### config.mk
export PLATFORM = ihp-sg13g2
export DESIGN_NAME = dispatch_allocator
export DESIGN_NICKNAME = d
export VERILOG_FILES = /design/src/rtl/dispatch_allocator.sv
export SDC_FILE = /design/constraint.sdc
export NUM_CORES = 1
export LEC_CHECK = 0
export ABC_CLOCK_PERIOD_IN_PS = 2400
export BUFFER_PORTS_ARGS = -buffer_cell sg13g2_buf_2
export CAP_MARGIN = 10
export CORE_MARGIN = 22
export CORE_UTILIZATION = 25
export CTS_BUF_LIST = sg13g2_buf_8
export CTS_CLUSTER_DIAMETER = 200
export DETAILED_ROUTE_END_ITERATION = 7
export PLACE_DENSITY_LB_ADDON = 0.08
export SYNTH_ARGS = -nofsm -noshare
export SYNTH_HDL_FRONTEND = slang
export SYNTH_SLANG_ARGS = --single-unit
### constraint.sdc
create_clock -name clk -period 2.4 [get_ports clk]
set_clock_uncertainty 0.2 [all_clocks]
set_input_delay 0.36 -clock clk [delete_from_list [all_inputs] [get_ports clk]]
set_output_delay 0.36 -clock clk [all_outputs]
set_load 0.05 [all_outputs]
### src/rtl/dispatch_allocator.sv
// -----------------------------------------------------------------------------
// dispatch_allocator
//
// Two-wide in-order dispatch stage. Each cycle it looks at up to two decoded
// instructions (slot 0 older than slot 1). Each instruction is steered to one
// of ALU_CNT ALU reservation slots, the branch unit or the load/store unit. An
// instruction is accepted only when its target unit is available. Dispatched
// fields are registered toward the unit, and register-file lock updates (mw_*)
// are produced for destinations that get written.
//
// Ports
//   clk, rst              clock, synchronous active-high reset
//   rdy                   global enable; low freezes every register and output
//   in_valid/pc/op/...    two incoming instruction slots, index 0 is older
//   in_accept             combinational; slot consumed at this clock edge
//   alu_busy / alu_*      per ALU slot busy input and registered dispatch fields,
//                         packed with slot i at [i*W +: W]
//   br_busy  / br_*       branch unit busy input and registered dispatch fields
//   ls_busy  / ls_*       load/store unit busy input and registered fields
//   mw_en/addr/tag        registered lock updates for the register state
//
// Unit tags: ALU i = i+1, branch = ALU_CNT+1, load/store = ALU_CNT+2.
// Tag 0 means unlocked.
// -----------------------------------------------------------------------------
module dispatch_allocator #(
    parameter int ALU_CNT = 2,
    parameter int TAG_W   = 4,
    parameter int WORD_W  = 32
) (
    input  logic                          clk,
    input  logic                          rst,
    input  logic                          rdy,

    input  logic [1:0]                    in_valid,
    input  logic [1:0][WORD_W-1:0]        in_pc,
    input  logic [1:0][7:0]               in_op,
    input  logic [1:0]                    in_en_ry,
    input  logic [1:0]                    in_en_w,
    input  logic [1:0][TAG_W-1:0]         in_tagx,
    input  logic [1:0][TAG_W-1:0]         in_tagy,
    input  logic [1:0][WORD_W-1:0]        in_datax,
    input  logic [1:0][WORD_W-1:0]        in_datay,
    input  logic [1:0][4:0]               in_waddr,
    output logic [1:0]                    in_accept,

    input  logic [ALU_CNT-1:0]            alu_busy,
    output logic [ALU_CNT-1:0]            alu_en,
    output logic [ALU_CNT*WORD_W-1:0]     alu_pc,
    output logic [ALU_CNT*WORD_W-1:0]     alu_datax,
    output logic [ALU_CNT*WORD_W-1:0]     alu_datay,
    output logic [ALU_CNT*4-1:0]          alu_op,
    output logic [ALU_CNT*TAG_W-1:0]      alu_tagx,
    output logic [ALU_CNT*TAG_W-1:0]      alu_tagy,
    output logic [ALU_CNT*TAG_W-1:0]      alu_tagw,
    output logic [ALU_CNT*5-1:0]          alu_waddr,

    input  logic                          br_busy,
    output logic                          br_en,
    output logic [WORD_W-1:0]             br_pc,
    output logic [WORD_W-1:0]             br_datax,
    output logic [WORD_W-1:0]             br_datay,
    output logic [3:0]                    br_op,
    output logic [TAG_W-1:0]              br_tagx,
    output logic [TAG_W-1:0]              br_tagy,
    output logic [TAG_W-1:0]              br_tagw,
    output logic [4:0]                    br_waddr,

    input  logic                          ls_busy,
    output logic                          ls_en,
    output logic [WORD_W-1:0]             ls_pc,
    output logic [WORD_W-1:0]             ls_datax,
    output logic [WORD_W-1:0]             ls_datay,
    output logic [3:0]                    ls_op,
    output logic [TAG_W-1:0]              ls_tagx,
    output logic [TAG_W-1:0]              ls_tagy,
    output logic [TAG_W-1:0]              ls_tagw,
    output logic [4:0]                    ls_waddr,

    output logic [1:0]                    mw_en,
    output logic [1:0][4:0]               mw_addr,
    output logic [1:0][TAG_W-1:0]         mw_tag
);

    localparam int PTR_W = (ALU_CNT > 1) ? $clog2(ALU_CNT) : 1;

    // CLS_NONE covers both NOP and illegal encodings: accepted, never dispatched.
    typedef enum logic [1:0] {
        CLS_NONE,
        CLS_ALU,
        CLS_BR,
        CLS_LS
    } cls_e;

    typedef struct packed {
        logic [WORD_W-1:0] pc;
        logic [WORD_W-1:0] datax;
        logic [WORD_W-1:0] datay;
        logic [3:0]        op;
        logic [TAG_W-1:0]  tagx;
        logic [TAG_W-1:0]  tagy;
        logic [TAG_W-1:0]  tagw;
        logic [4:0]        waddr;
    } disp_t;

    function automatic cls_e decode(input logic [7:0] op);
        cls_e c;
        c = CLS_NONE;
        if (op != 8'h00) begin
            case (op[7:4])
                4'b0001, 4'b0010, 4'b0101: c = CLS_ALU;
                4'b0110:                   c = CLS_BR;
                4'b0011, 4'b0100:          c = CLS_LS;
                default:                   c = CLS_NONE;
            endcase
        end
        return c;
    endfunction

    // Rotating ALU index, used by the round-robin search.
    function automatic logic [PTR_W-1:0] wrap(input int v);
        return PTR_W'(v % ALU_CNT);
    endfunction

    // ------------------------------------------------------------------
    // State
    // ------------------------------------------------------------------
    disp_t               alu_q [ALU_CNT];
    disp_t               br_q;
    disp_t               ls_q;
    logic [ALU_CNT-1:0]  alu_claim;
    logic                br_claim;
    logic                ls_claim;
    logic [PTR_W-1:0]    rr_ptr;

    // ------------------------------------------------------------------
    // Allocation (combinational)
    // ------------------------------------------------------------------
    logic [ALU_CNT-1:0]  alu_avail;
    logic [ALU_CNT-1:0]  avail1;
    logic                br_avail;
    logic                ls_avail;
    cls_e                cls [2];
    logic [PTR_W-1:0]    alu_idx [2];
    logic [1:0]          alu_found;
    logic [1:0]          ok;
    logic [1:0]          acc;
    logic [1:0]          disp_go;
    logic [1:0]          mw_d;
    logic [TAG_W-1:0]    unit_tag [2];
    disp_t               disp [2];
    logic [PTR_W-1:0]    rr_next;
    int                  start1;

    // A unit dispatched at the last edge has not raised busy yet; the claimed
    // bit masks it for exactly that cycle.
    assign alu_avail = ~alu_busy & ~alu_claim;
    assign br_avail  = !br_busy && !br_claim;
    assign ls_avail  = !ls_busy && !ls_claim;

    always_comb begin
        // NOTE: every variable gets a default before any conditional logic so
        // no path leaves it unassigned and no latch is inferred.
        cls[0]    = decode(in_op[0]);
        cls[1]    = decode(in_op[1]);
        alu_found = '0;
        alu_idx[0] = '0;
        alu_idx[1] = '0;
        ok        = '0;
        acc       = '0;
        disp_go   = '0;
        mw_d      = '0;
        rr_next   = rr_ptr;
        unit_tag[0] = '0;
        unit_tag[1] = '0;

        // Slot 0: first available ALU at or after rr_ptr.
        for (int o = 0; o < ALU_CNT; o++) begin
            if (!alu_found[0] && alu_avail[wrap(int'(rr_ptr) + o)]) begin
                alu_found[0] = 1'b1;
                alu_idx[0]   = wrap(int'(rr_ptr) + o);
            end
        end

        // Slot 1: continue the search after slot 0's grant, without reusing it.
        avail1 = alu_avail;
        start1 = int'(rr_ptr);
        if (cls[0] == CLS_ALU) begin
            avail1[alu_idx[0]] = 1'b0;
            start1             = int'(alu_idx[0]) + 1;
        end
        for (int o = 0; o < ALU_CNT; o++) begin
            if (!alu_found[1] && avail1[wrap(start1 + o)]) begin
                alu_found[1] = 1'b1;
                alu_idx[1]   = wrap(start1 + o);
            end
        end

        case (cls[0])
            CLS_ALU: ok[0] = alu_found[0];
            CLS_BR:  ok[0] = br_avail;
            CLS_LS:  ok[0] = ls_avail;
            default: ok[0] = 1'b1;
        endcase
        // Branch and LS take one instruction per cycle; a second contender waits.
        case (cls[1])
            CLS_ALU: ok[1] = alu_found[1];
            CLS_BR:  ok[1] = br_avail && (cls[0] != CLS_BR);
            CLS_LS:  ok[1] = ls_avail && (cls[0] != CLS_LS);
            default: ok[1] = 1'b1;
        endcase

        acc[0] = rdy && !rst && in_valid[0] && ok[0];
        acc[1] = acc[0] && in_valid[1] && ok[1];

        for (int k = 0; k < 2; k++) begin
            disp_go[k] = acc[k] && (cls[k] != CLS_NONE);
            case (cls[k])
                CLS_ALU: unit_tag[k] = TAG_W'(int'(alu_idx[k]) + 1);
                CLS_BR:  unit_tag[k] = TAG_W'(ALU_CNT + 1);
                CLS_LS:  unit_tag[k] = TAG_W'(ALU_CNT + 2);
                default: unit_tag[k] = '0;
            endcase
            disp[k].pc    = in_pc[k];
            disp[k].datax = in_datax[k];
            disp[k].datay = in_en_ry[k] ? in_datay[k] : '0;
            disp[k].op    = in_op[k][3:0];
            disp[k].tagx  = in_tagx[k];
            disp[k].tagy  = in_en_ry[k] ? in_tagy[k] : '0;
            disp[k].tagw  = unit_tag[k];
            disp[k].waddr = in_waddr[k];
            mw_d[k] = disp_go[k] && in_en_w[k] && (in_waddr[k] != 5'd0);
        end

        // Same destination written twice in one cycle: the younger lock wins.
        if (mw_d[1] && (in_waddr[0] == in_waddr[1]))
            mw_d[0] = 1'b0;

        if (acc[1] && cls[1] == CLS_ALU)
            rr_next = wrap(int'(alu_idx[1]) + 1);
        else if (acc[0] && cls[0] == CLS_ALU)
            rr_next = wrap(int'(alu_idx[0]) + 1);
    end

    assign in_accept = acc;

    // ------------------------------------------------------------------
    // Registered dispatch
    // ------------------------------------------------------------------
    always_ff @(posedge clk) begin
        if (rst) begin
            // NOTE: the payload registers are reset as well, because every
            // dispatch field must read as zero after reset, not only the strobes.
            for (int i = 0; i < ALU_CNT; i++)
                alu_q[i] <= '0;
            br_q      <= '0;
            ls_q      <= '0;
            alu_en    <= '0;
            br_en     <= 1'b0;
            ls_en     <= 1'b0;
            alu_claim <= '0;
            br_claim  <= 1'b0;
            ls_claim  <= 1'b0;
            mw_en     <= '0;
            mw_addr   <= '0;
            mw_tag    <= '0;
            rr_ptr    <= '0;
        end else if (rdy) begin
            // NOTE: non-blocking assignments let the per-slot updates below
            // override these defaults while all state changes together at the edge.
            alu_en    <= '0;
            br_en     <= 1'b0;
            ls_en     <= 1'b0;
            alu_claim <= '0;
            br_claim  <= 1'b0;
            ls_claim  <= 1'b0;
            for (int k = 0; k < 2; k++) begin
                if (disp_go[k]) begin
                    case (cls[k])
                        CLS_ALU: begin
                            alu_q[alu_idx[k]]     <= disp[k];
                            alu_en[alu_idx[k]]    <= 1'b1;
                            alu_claim[alu_idx[k]] <= 1'b1;
                        end
                        CLS_BR: begin
                            br_q     <= disp[k];
                            br_en    <= 1'b1;
                            br_claim <= 1'b1;
                        end
                        CLS_LS: begin
                            ls_q     <= disp[k];
                            ls_en    <= 1'b1;
                            ls_claim <= 1'b1;
                        end
                        default: ;
                    endcase
                end
                if (mw_d[k]) begin
                    mw_addr[k] <= in_waddr[k];
                    mw_tag[k]  <= unit_tag[k];
                end
            end
            mw_en  <= mw_d;
            rr_ptr <= rr_next;
        end
    end

    // ------------------------------------------------------------------
    // Output packing
    // ------------------------------------------------------------------
    for (genvar i = 0; i < ALU_CNT; i++) begin : g_alu
        assign alu_pc   [i*WORD_W +: WORD_W] = alu_q[i].pc;
        assign alu_datax[i*WORD_W +: WORD_W] = alu_q[i].datax;
        assign alu_datay[i*WORD_W +: WORD_W] = alu_q[i].datay;
        assign alu_op   [i*4      +: 4]      = alu_q[i].op;
        assign alu_tagx [i*TAG_W  +: TAG_W]  = alu_q[i].tagx;
        assign alu_tagy [i*TAG_W  +: TAG_W]  = alu_q[i].tagy;
        assign alu_tagw [i*TAG_W  +: TAG_W]  = alu_q[i].tagw;
        assign alu_waddr[i*5      +: 5]      = alu_q[i].waddr;
    end

    assign br_pc    = br_q.pc;
    assign br_datax = br_q.datax;
    assign br_datay = br_q.datay;
    assign br_op    = br_q.op;
    assign br_tagx  = br_q.tagx;
    assign br_tagy  = br_q.tagy;
    assign br_tagw  = br_q.tagw;
    assign br_waddr = br_q.waddr;

    assign ls_pc    = ls_q.pc;
    assign ls_datax = ls_q.datax;
    assign ls_datay = ls_q.datay;
    assign ls_op    = ls_q.op;
    assign ls_tagx  = ls_q.tagx;
    assign ls_tagy  = ls_q.tagy;
    assign ls_tagw  = ls_q.tagw;
    assign ls_waddr = ls_q.waddr;

endmodule

==> results.cfg, run 1 <==
[cts]
numCtsBuffers = 78
cts.sinks = 485
cts_tree = done
path_clk_slew_ns = 0.04
worstSkewPairLatency_ns = 0.39
h-tree-depth = 4
ctsLongestPathBuffers = 3
cts-root-buf = buf_8

[sta]
drv_fanout = 1
hold_viol_final = 0
whs_ns = 0.0689
setup_tns_ns = 0
worst_pin_slew_ns = 0.339
slew_viol_final = 0
grt_setup_unrepaired = true
min_period_ns = 2.28
finalCritPeriodShare_pct = 95.0
max_slew_margin_pct = 86.5
fmax_mhz = 439
setup_violations = 0

[critical_path]
r2r_slack_ns = 0.15
critPathMaxStageDelay_ns = 0.39
crit_family = buffers and inverters
reg2reg_depth = 14
cp_max_fo = 7
crit_buf_inv = 8
cp.depth = 13
timing.critical_path.from_type = primary input
critPathArrivalTime_ns = 2.36
cp_slowest_cell = dlygate4sd3_1
path_cells = dlygate4sd3_1 > buf_2 > inv_1 > o21ai_1 > nor4_2 > buf_1 > nor2_1 > buf_2 > buf_1 > buf_4 > a221oi_1 > nor3_1 > dlygate4sd3_1
crit_end = ls_tagx[1]
cp-end-kind = flip-flop
critPathLaunch = in_op[15]
timing.rr.start = ls_claim
rr_endpoint = alu_q[0][16]
crit_required_ns = 2.48
crit_type = in2reg

[placed_design]
routabilityCongestion = 0.603
place_area_sq_um = 56000
placed_cells = 3995
post-dp-hpwl_microns = 135000
portBuffers = 732

[finish]
layout-drive-gt1-share_pct = 23.6
fin_util_pct = 34.8
fin_nets = 4526
area_growth_pct = 38.7
instances_no_fill = 4281
fin_area_sq_um = 61300
num_antenna_cells = 0

[power_and_ir_drop]
netSwitchingFraction_pct = 18.1
p_seq_share_pct = 64.3
intPower_mw = 14.1
power.share.clock_pct = 28.0
p_leak_nw = 7500
p_per_area_nw_per_um2 = 281
ir_drop_mv = 4.54
p_switching_mw = 3.11
p_comb_share_pct = 7.8

[outcome]
violations = max-fanout violations
status = finished with violations

[grt]
grt_pass1_vias = 25300
grt_pass1_wl_microns = 225000
antenna_found_initial = 1
grt_use_total_pct = 9.59
grt_max_degree = 17
grt.overflow.total = 0

[synth]
syn_area_sq_um = 44200
synth_cells = 2648
yosysWarnings = 1
synth_seq_area_share_pct = 53.8
ys_types = 36
synth_seq_cells = 485
syn_avg_cell_area_sq_um = 16.7

[floorplanning]
die_x_microns = 464
start_util_pct = 25.1
taps = 0
die_h_microns = 464
core_sq_um = 176000
rows = 111
dieArea_sq_um = 216000
ios = 741

[detailed_routing]
viasPerCell = 5.55
wl_per_cell_microns = 38.3
drt-total-wl_microns = 164000
drtPass1Iterations = 4
wl_metal3_microns = 79000
drtAntennaViolNets = 0
highest_layer = Metal5
drt_iter0_markers = 1152
drc = 0
metal2Wirelength_microns = 82200
wl_metal4_microns = 2610
route.vias.total = 23700

[job]
cap_viol_max_count = 0

[worst_hold_path]
hp-start = ls_tagw[3]
hold_class = reg2reg
[power groups by stage]
stage / Clock, mW / Combinational, mW / Sequential (mW)
after floorplan: 0 / 0.526 / 11.3
after global routing: 5.24 / 1.45 / 11.1
after detailed placement: 0 / 1.17 / 11.2
after CTS: 4.93 / 1.34 / 11.1
after global placement: 0 / 1.18 / 11.2
final: 4.81 / 1.34 / 11.1
[sequential cells by signal, summed over array words and instances, names as in the netlist, 10 cells and up]
register	flops
mw_addr	10
br_datay	32
ls_pc	32
br_datax	32
alu_q	228
br_pc	32
ls_datax	32
ls_datay	32
[worst min-delay path by stage]
stage,depth (start not counted),slack (ns),end
finish,1,0.07,ls_tagw[3]
global route,4,0.02,alu_q[1][44]
CTS,4,0.002,alu_q[1][41]
detailed placement,1,0.07,ls_tagw[3]
global placement,1,0.07,ls_tagw[1]
floorplan,2,0.15,rr_ptr
[cell families after synthesis]
family	count (synthesis)	share of synthesized area, %
compound gates	891	20.4
simple gates	661	13.3
buf+inv	555	10.3
flops	485	53.8
mux	48	1.97
xor+xnor	6	0.197
other cells	2	0.0329
[area by class of cell]
type                    instances  area, sq um
repair buffers               1373        14900
fillers                     11700       115000
clock buffers                  82         1930
inverters                     242         1320
tie cells                     493         3580
flip-flops and latches        485        23800
multi-input cells            1606        15800
[repair_timing]
action / CTS / global route
hold endpoints to repair: 301 / 1
resized for setup: 2 / 9
setup endpoints to repair: 1 / 23
setup buffers: 0 / 7
pin swaps: 0 / 7
hold buffers: 196 / 1
[per-layer routing]
| metal | up-vias | track usage (%) |
|---|---|---|
| Metal1 | 12200 | - |
| Metal2 | 11200 | 21.9 |
| Metal3 | 335 | 16.9 |
| Metal4 | 8 | 0.0713 |
| Metal5 | - | 0 |
[through the flow]
step                setup WS, ns  total power, mW
CTS                      0.00497             17.3
global placement          -0.130             12.4
detailed placement        -0.123             12.3
floorplan                  0.260             11.8
finish                     0.121             17.2
global route             -0.0326             17.8
[Yosys cell counts, drive strengths merged]
master  count  area share [%]
dfrbpq    485              54
o21ai     360             7.4
a22oi     341             8.4
buf       313             7.4
inv       242             3.0
nor2b     145             3.0
nand2b    130             2.7
a21oi     119             2.4
and2      119             2.4
nand2      98             1.6
nor3       80             1.7
nor2       56            0.96
mux2       48             2.0
a21o       38             1.1
a221oi     33             1.1
nand3b      9            0.26
or2         6            0.12
nand3       5            0.10
xor2        5            0.16
nor4        4            0.15
or4         4            0.13
and3        2           0.058
or3         2           0.058
and4        1           0.033
tiehi       1           0.016
tielo       1           0.016
xnor2       1           0.033
[cell usage in the layout (no fill, tap or decap), drive strengths merged, types with 4 or more instances in the layout]
cell	netlist	layout
nand2	98	98
tielo	1	8
and2	119	119
dfrbpq	485	485
a22oi	341	341
a21oi	119	119
or2	6	6
a221oi	33	33
a21o	38	38
nand3b	9	9
mux2	48	48
nand2b	130	130
nand3	5	5
nor2	56	56
o21ai	360	360
nor3	80	80
buf	313	1258
xor2	5	5
dlygate4sd3	0	197
tiehi	1	485
nor4	4	4
or4	4	4
inv	242	242
nor2b	145	145
(Power assumes the default switching activity.)
==> run 2, diff against run 1 <==
--- a/config.mk
+++ b/config.mk
@@ -10,10 +10,9 @@
 export CAP_MARGIN = 10
 export CORE_MARGIN = 22
 export CORE_UTILIZATION = 25
-export CTS_BUF_LIST = sg13g2_buf_8
+export CTS_BUF_LIST = sg13g2_buf_4 sg13g2_buf_8
 export CTS_CLUSTER_DIAMETER = 200
 export DETAILED_ROUTE_END_ITERATION = 7
-export PLACE_DENSITY_LB_ADDON = 0.08
 export SYNTH_ARGS = -nofsm -noshare
 export SYNTH_HDL_FRONTEND = slang
 export SYNTH_SLANG_ARGS = --single-unit
==> results.cfg, run 2 (synthesis gave the netlist of run 1 again) <==
[power_and_ir_drop]
p_leak_nw = 7580
p_per_area_nw_per_um2 = 281
power.share.clock_pct = 27.8
p_switching_mw = 3.05
intPower_mw = 14.1
p_seq_share_pct = 64.5
power_mw = 17.2
ir_drop_mv = 6.48
p_comb_share_pct = 7.7
netSwitchingFraction_pct = 17.8

[finish]
layout-drive-gt1-share_pct = 23.5
fin_nets = 4509
final_cell_mix = buf_2, dfrbpq_1, tiehi
instances_no_fill = 4264
multi_input_area_sq_um = 15800
final-seq-area_sq_um = 23800
area_growth_pct = 38.2
num_antenna_cells = 0
fill_cells = 11300
layout_commonest_cell = buf_2
largest_reg_flops = 228
largest_register = alu_q

[critical_path]
timing.critical_path.from_type = flip-flop
crit_type = reg2reg
cp-end-kind = flip-flop
cp_max_fo = 8
critPathArrivalTime_ns = 2.40
crit_required_ns = 2.47

[detailed_routing]
drt-total-wl_microns = 156000
metal2Wirelength_microns = 76400
wl_metal4_microns = 7550
drtPass1Iterations = 5
wl_per_cell_microns = 36.7
route.vias.total = 25000
wl_metal3_microns = 72400
drt_iter0_markers = 1636
drtAntennaViolNets = 0
drc = 0
viasPerCell = 5.87

[outcome]
violations = max-fanout violations
status = finished with violations

[grt]
grt_pass1_vias = 25000
grt_max_degree = 17
metal3_usage_pct = 15.2
grt.overflow.total = 0
grtUsagemetal2_pct = 21.1
antenna_found_initial = 1
top_usage_layer = Metal2
grt_use_total_pct = 9.06
grt_use_metal4_pct = 0.468
grt_pass1_wl_microns = 217000

[sta]
hold_viol_final = 0
finalCritPeriodShare_pct = 97.3
worst_pin_slew_ns = 0.434
grt_setup_unrepaired = false
drv_fanout = 1
setup_violations = 0
fmax_mhz = 428
max_slew_margin_pct = 82.7
slew_viol_final = 0
setup_tns_ns = 0
min_period_ns = 2.34

[floorplanning]
core_sq_um = 176000
taps = 0
rows = 111
start_util_pct = 25.1
die_x_microns = 464
ios = 741
dieArea_sq_um = 216000
die_h_microns = 464

[cts]
numCtsBuffers = 78
worstSkewPairLatency_ns = 0.39
cts-root-buf = buf_8
ctsLongestPathBuffers = 3
cts_tree = done
cts.sinks = 485
h-tree-depth = 4
path_clk_slew_ns = 0.03

[worst_hold_path]
hold_class = in2reg

[placed_design]
portBuffers = 732
routabilityCongestion = 0.613
post-dp-hpwl_microns = 125000
placed_cells = 3957

[job]
cap_viol_max_count = 0
-- run 2: timing repair --
action,CTS,global route
hold buffers,201,21
setup buffers,0,3
hold endpoints to repair,289,23
setup endpoints to repair,0,10
gates resized for setup,0,7
-- run 2: per-layer routing --
layer | part of all wire (%) | vias up
Metal4 | 4.8 | 14
Metal1 | - | 12200
Metal3 | 46 | 972
Metal5 | 0.063 | -
Metal2 | 49 | 11900
-- run 2: layout make-up --
| type | count | share of cell area (%) |
|---|---|---|
| Clock buffer | 82 | 3.17 |
| Timing Repair Buffer | 1356 | 24.0 |
| Tie cell | 493 | 5.86 |
| Sequential cell | 485 | 38.9 |
| Multi-Input combinational cell | 1606 | 26.0 |
| Inverter | 242 | 2.16 |
-- run 2: power groups by stage --
| stage | clock network [mW] | registers (mW) | logic (mW) |
|---|---|---|---|
| 2_1_floorplan | 0 | 11.3 | 0.526 |
| 3_5_place_dp | 0 | 11.2 | 1.10 |
| 6_report | 4.76 | 11.1 | 1.32 |
| 4_1_cts | 4.80 | 11.1 | 1.28 |
| 3_3_place_gp | 0 | 11.2 | 1.10 |
| 5_1_grt | 5.09 | 11.1 | 1.42 |
-- run 2: through the flow --
step / utilization, % / instance area (sq um) / hold WS, ns / setup WS (ns)
floorplan: - / 47700 / 0.150 / 0.260
global placement: 31.5 / 55500 / 0.0643 / -0.0391
detailed placement: 31.5 / 55500 / 0.0653 / -0.0826
CTS: 34.4 / 60700 / 0.00390 / 0.0372
global route: 34.7 / 61100 / 0.00122 / 0.00101
finish: 34.7 / 61100 / 0.0391 / 0.0643
-- run 2: path summary, 6_finish.rpt --
kind | from | endpoint | cells after the start | slack (ns)
min reg2reg | ls_tagw[0] | ls_tagw[0] | 1 | 0.07
min | in_datax[6] | alu_q[0][58] | 3 | 0.04
max | alu_claim[0] | alu_q[0][25] | 10 | 0.06
max reg2reg | alu_claim[0] | alu_q[0][25] | 10 | 0.06
-- run 2: critical path, cell delays in order, from the launching register on --
cell	delay (ns)
dfrbpq_1	0.21
or2_1	0.18
o21ai_1	0.26
nand2_1	0.10
nor2_1	0.15
buf_2	0.15
buf_2	0.15
buf_1	0.23
a22oi_1	0.13
dlygate4sd3_1	0.42
o21ai_1	0.04
==> run 3, diff against run 2 <==
--- a/config.mk
+++ b/config.mk
@@ -5,6 +5,7 @@
 export SDC_FILE = /design/constraint.sdc
 export NUM_CORES = 1
 export LEC_CHECK = 0
+export ABC_AREA = 1
 export ABC_CLOCK_PERIOD_IN_PS = 2400
 export BUFFER_PORTS_ARGS = -buffer_cell sg13g2_buf_2
 export CAP_MARGIN = 10
==> results.cfg, run 3 <==
[floorplanning]
ios = 741
rows = 111
core_sq_um = 177000
die_h_microns = 465
taps = 0
dieArea_sq_um = 217000
start_util_pct = 25.1
die_x_microns = 465

[finish]
fin_nets = 4812
largest_reg_flops = 228
layout_commonest_cell = buf_2
layout-drive-gt1-share_pct = 23.1
area_growth_pct = 38.3
largest_register = alu_q
final_cell_mix = buf_2, nand2_1, tiehi

[critical_path]
cp_max_fo = 8
reg2reg_depth = 17
critPathArrivalTime_ns = 2.39
cp-end-kind = flip-flop
crit_required_ns = 2.47
r2r_slack_ns = 0.09
timing.critical_path.from_type = primary input
crit_type = in2reg

[synth]
synth_common_cells = nand2_1, dfrbpq_1, nor2_1
yosysWarnings = 1
syn_area_sq_um = 44400
synth_cells = 2917
synth_seq_area_share_pct = 53.5
syn_avg_cell_area_sq_um = 15.2
synth_top_area_share_pct = 53.5
synth_seq_cells = 485
synth.area.top_cells = dfrbpq_1, nand2_1, nor2_1, a22oi_1, a21oi_1
ys_types = 31
ys.flop_type = dfrbpq_1
yosysTopAreaCell = dfrbpq_1
yosysMostFrequentCell = nand2_1

[placed_design]
portBuffers = 732
post-dp-hpwl_microns = 131000
routabilityCongestion = 0.637
pre_cts_ws_ns = -0.0380

[sta]
max_slew_margin_pct = 84.9
hold_viol_final = 0
whs_ns = 0.0829
setup_violations = 0
worst_pin_slew_ns = 0.379
finalCritPeriodShare_pct = 96.6
drv_fanout = 2
min_period_ns = 2.32
grt_setup_unrepaired = true
slew_viol_final = 0
fmax_mhz = 431
layout_setup_ws_ns = 0.0815

[worst_hold_path]
whs_path_depth = 5
hold_class = in2reg

[grt]
grt.overflow.total = 0
grt_pass1_wl_microns = 219000
grt_pass1_vias = 25400
grt_max_degree = 17
grt_use_total_pct = 9.20
antenna_found_initial = 2

[cts]
numCtsBuffers = 78
path_clk_slew_ns = 0.03
cts_tree = done
cts-root-buf = buf_8
worstSkewPairLatency_ns = 0.39
cts.sinks = 485
ctsLongestPathBuffers = 3
h-tree-depth = 4

[outcome]
status = finished with violations
violations = max-fanout violations

[detailed_routing]
drt-total-wl_microns = 160000
drc = 0
drtPass1Iterations = 5
route.vias.total = 25500
viasPerCell = 5.58
drt_iter0_markers = 1601
drtAntennaViolNets = 0
wl_per_cell_microns = 34.9

[power_and_ir_drop]
power_mw = 17.1
p_leak_nw = 7540
p_per_area_nw_per_um2 = 279
ir_drop_mv = 7.33

[job]
cap_viol_max_count = 0
==> run 3: changes by cell type in the layout (fill, tap and decap cells not counted), moves of 56 or more <==
cell	previous run	this run
a21oi_1	119	204
a22oi_1	341	230
and2_1	119	1
inv_1	242	135
nand2_1	98	629
nand2b_1	130	15
nand3_1	5	136
nor2_1	51	484
nor3_1	76	132
o21ai_1	360	32
==> run 3: layout make-up <==
cell class / instances / area (sq um)
fill: 11500 / 115000
sequential: 485 / 23800
multi-input combinational: 2047 / 17100
timing repair buffer: 1313 / 14100
tie: 493 / 3580
clock buffer: 82 / 1930
inverter: 147 / 833
antenna: 6 / 32.7
==> run 3: report_power, final <==
group / switching, mW / internal, mW
combinational: 0.807 / 0.453
sequential: 0.0457 / 11.1
clock: 2.24 / 2.52
==> run 3: per-stage QoR <==
step | area [sq um] | utilization, % | std cells | TNS (ns)
floorplan | 48000 | - | 3408 | 0
global placement | 56300 | 31.9 | 4291 | -0.0347
detailed placement | 56300 | 31.9 | 4291 | -0.451
CTS | 61000 | 34.6 | 4543 | 0
global route | 61400 | 34.8 | 4573 | -0.348
finish | 61400 | 34.8 | 4573 | 0
==> run 3: final timing paths <==
kind / from / end
worst max-delay path: in_op[4] / alu_q[0][91]
worst min register to register: ls_tagw[0] / ls_tagw[0]
worst min-delay path: in_datay[19] / br_datay[19]
worst max register to register: br_claim / alu_q[1][12]
==> run 3: what timing repair did <==
item / in CTS / in global routing
hold buffers: 170 / 14
endpoints found under the hold margin: 195 / 18
setup buffers: 0 / 11
endpoints found under the setup margin: 0 / 49
resized for setup: 0 / 11
==> run 3: kinds of logic (layout without fill, tap and decap cells) <==
logic type,after synthesis,after routing,share of synthesized area (%)
buffers and inverters,383,1542,7.91
AND/OR/NAND/NOR,1575,1575,27.9
XOR/XNOR,1,1,0.0327
other,2,499,0.0327
AO/OA/AOI/OAI,471,471,10.6
flip-flops,485,485,53.5
==> run 3: worst max-delay path, cell delays in order <==
cell and delay, ns:
buf_2 0.07, inv_1 0.05, nand3_1 0.18, nor2_2 0.12, nor2_1 0.07, nand2_2 0.04, nand3_1 0.11, nand2_2 0.06
buf_1 0.13, nor2_1 0.07, nand2_1 0.07, nand2_2 0.11, nor2_2 0.12, buf_8 0.12, buf_8 0.09, buf_4 0.12
nand2_1 0.07, nand2_1 0.05, dlygate4sd3_1 0.37
==> run 3: routing by layer <==
| layer | track usage, % | wire [microns] |
|---|---|---|
| Metal2 | 21.6 | 79700 |
| Metal3 | 15.5 | 74000 |
| Metal4 | 0.150 | 5490 |
| Metal5 | 0.0890 | 596 |
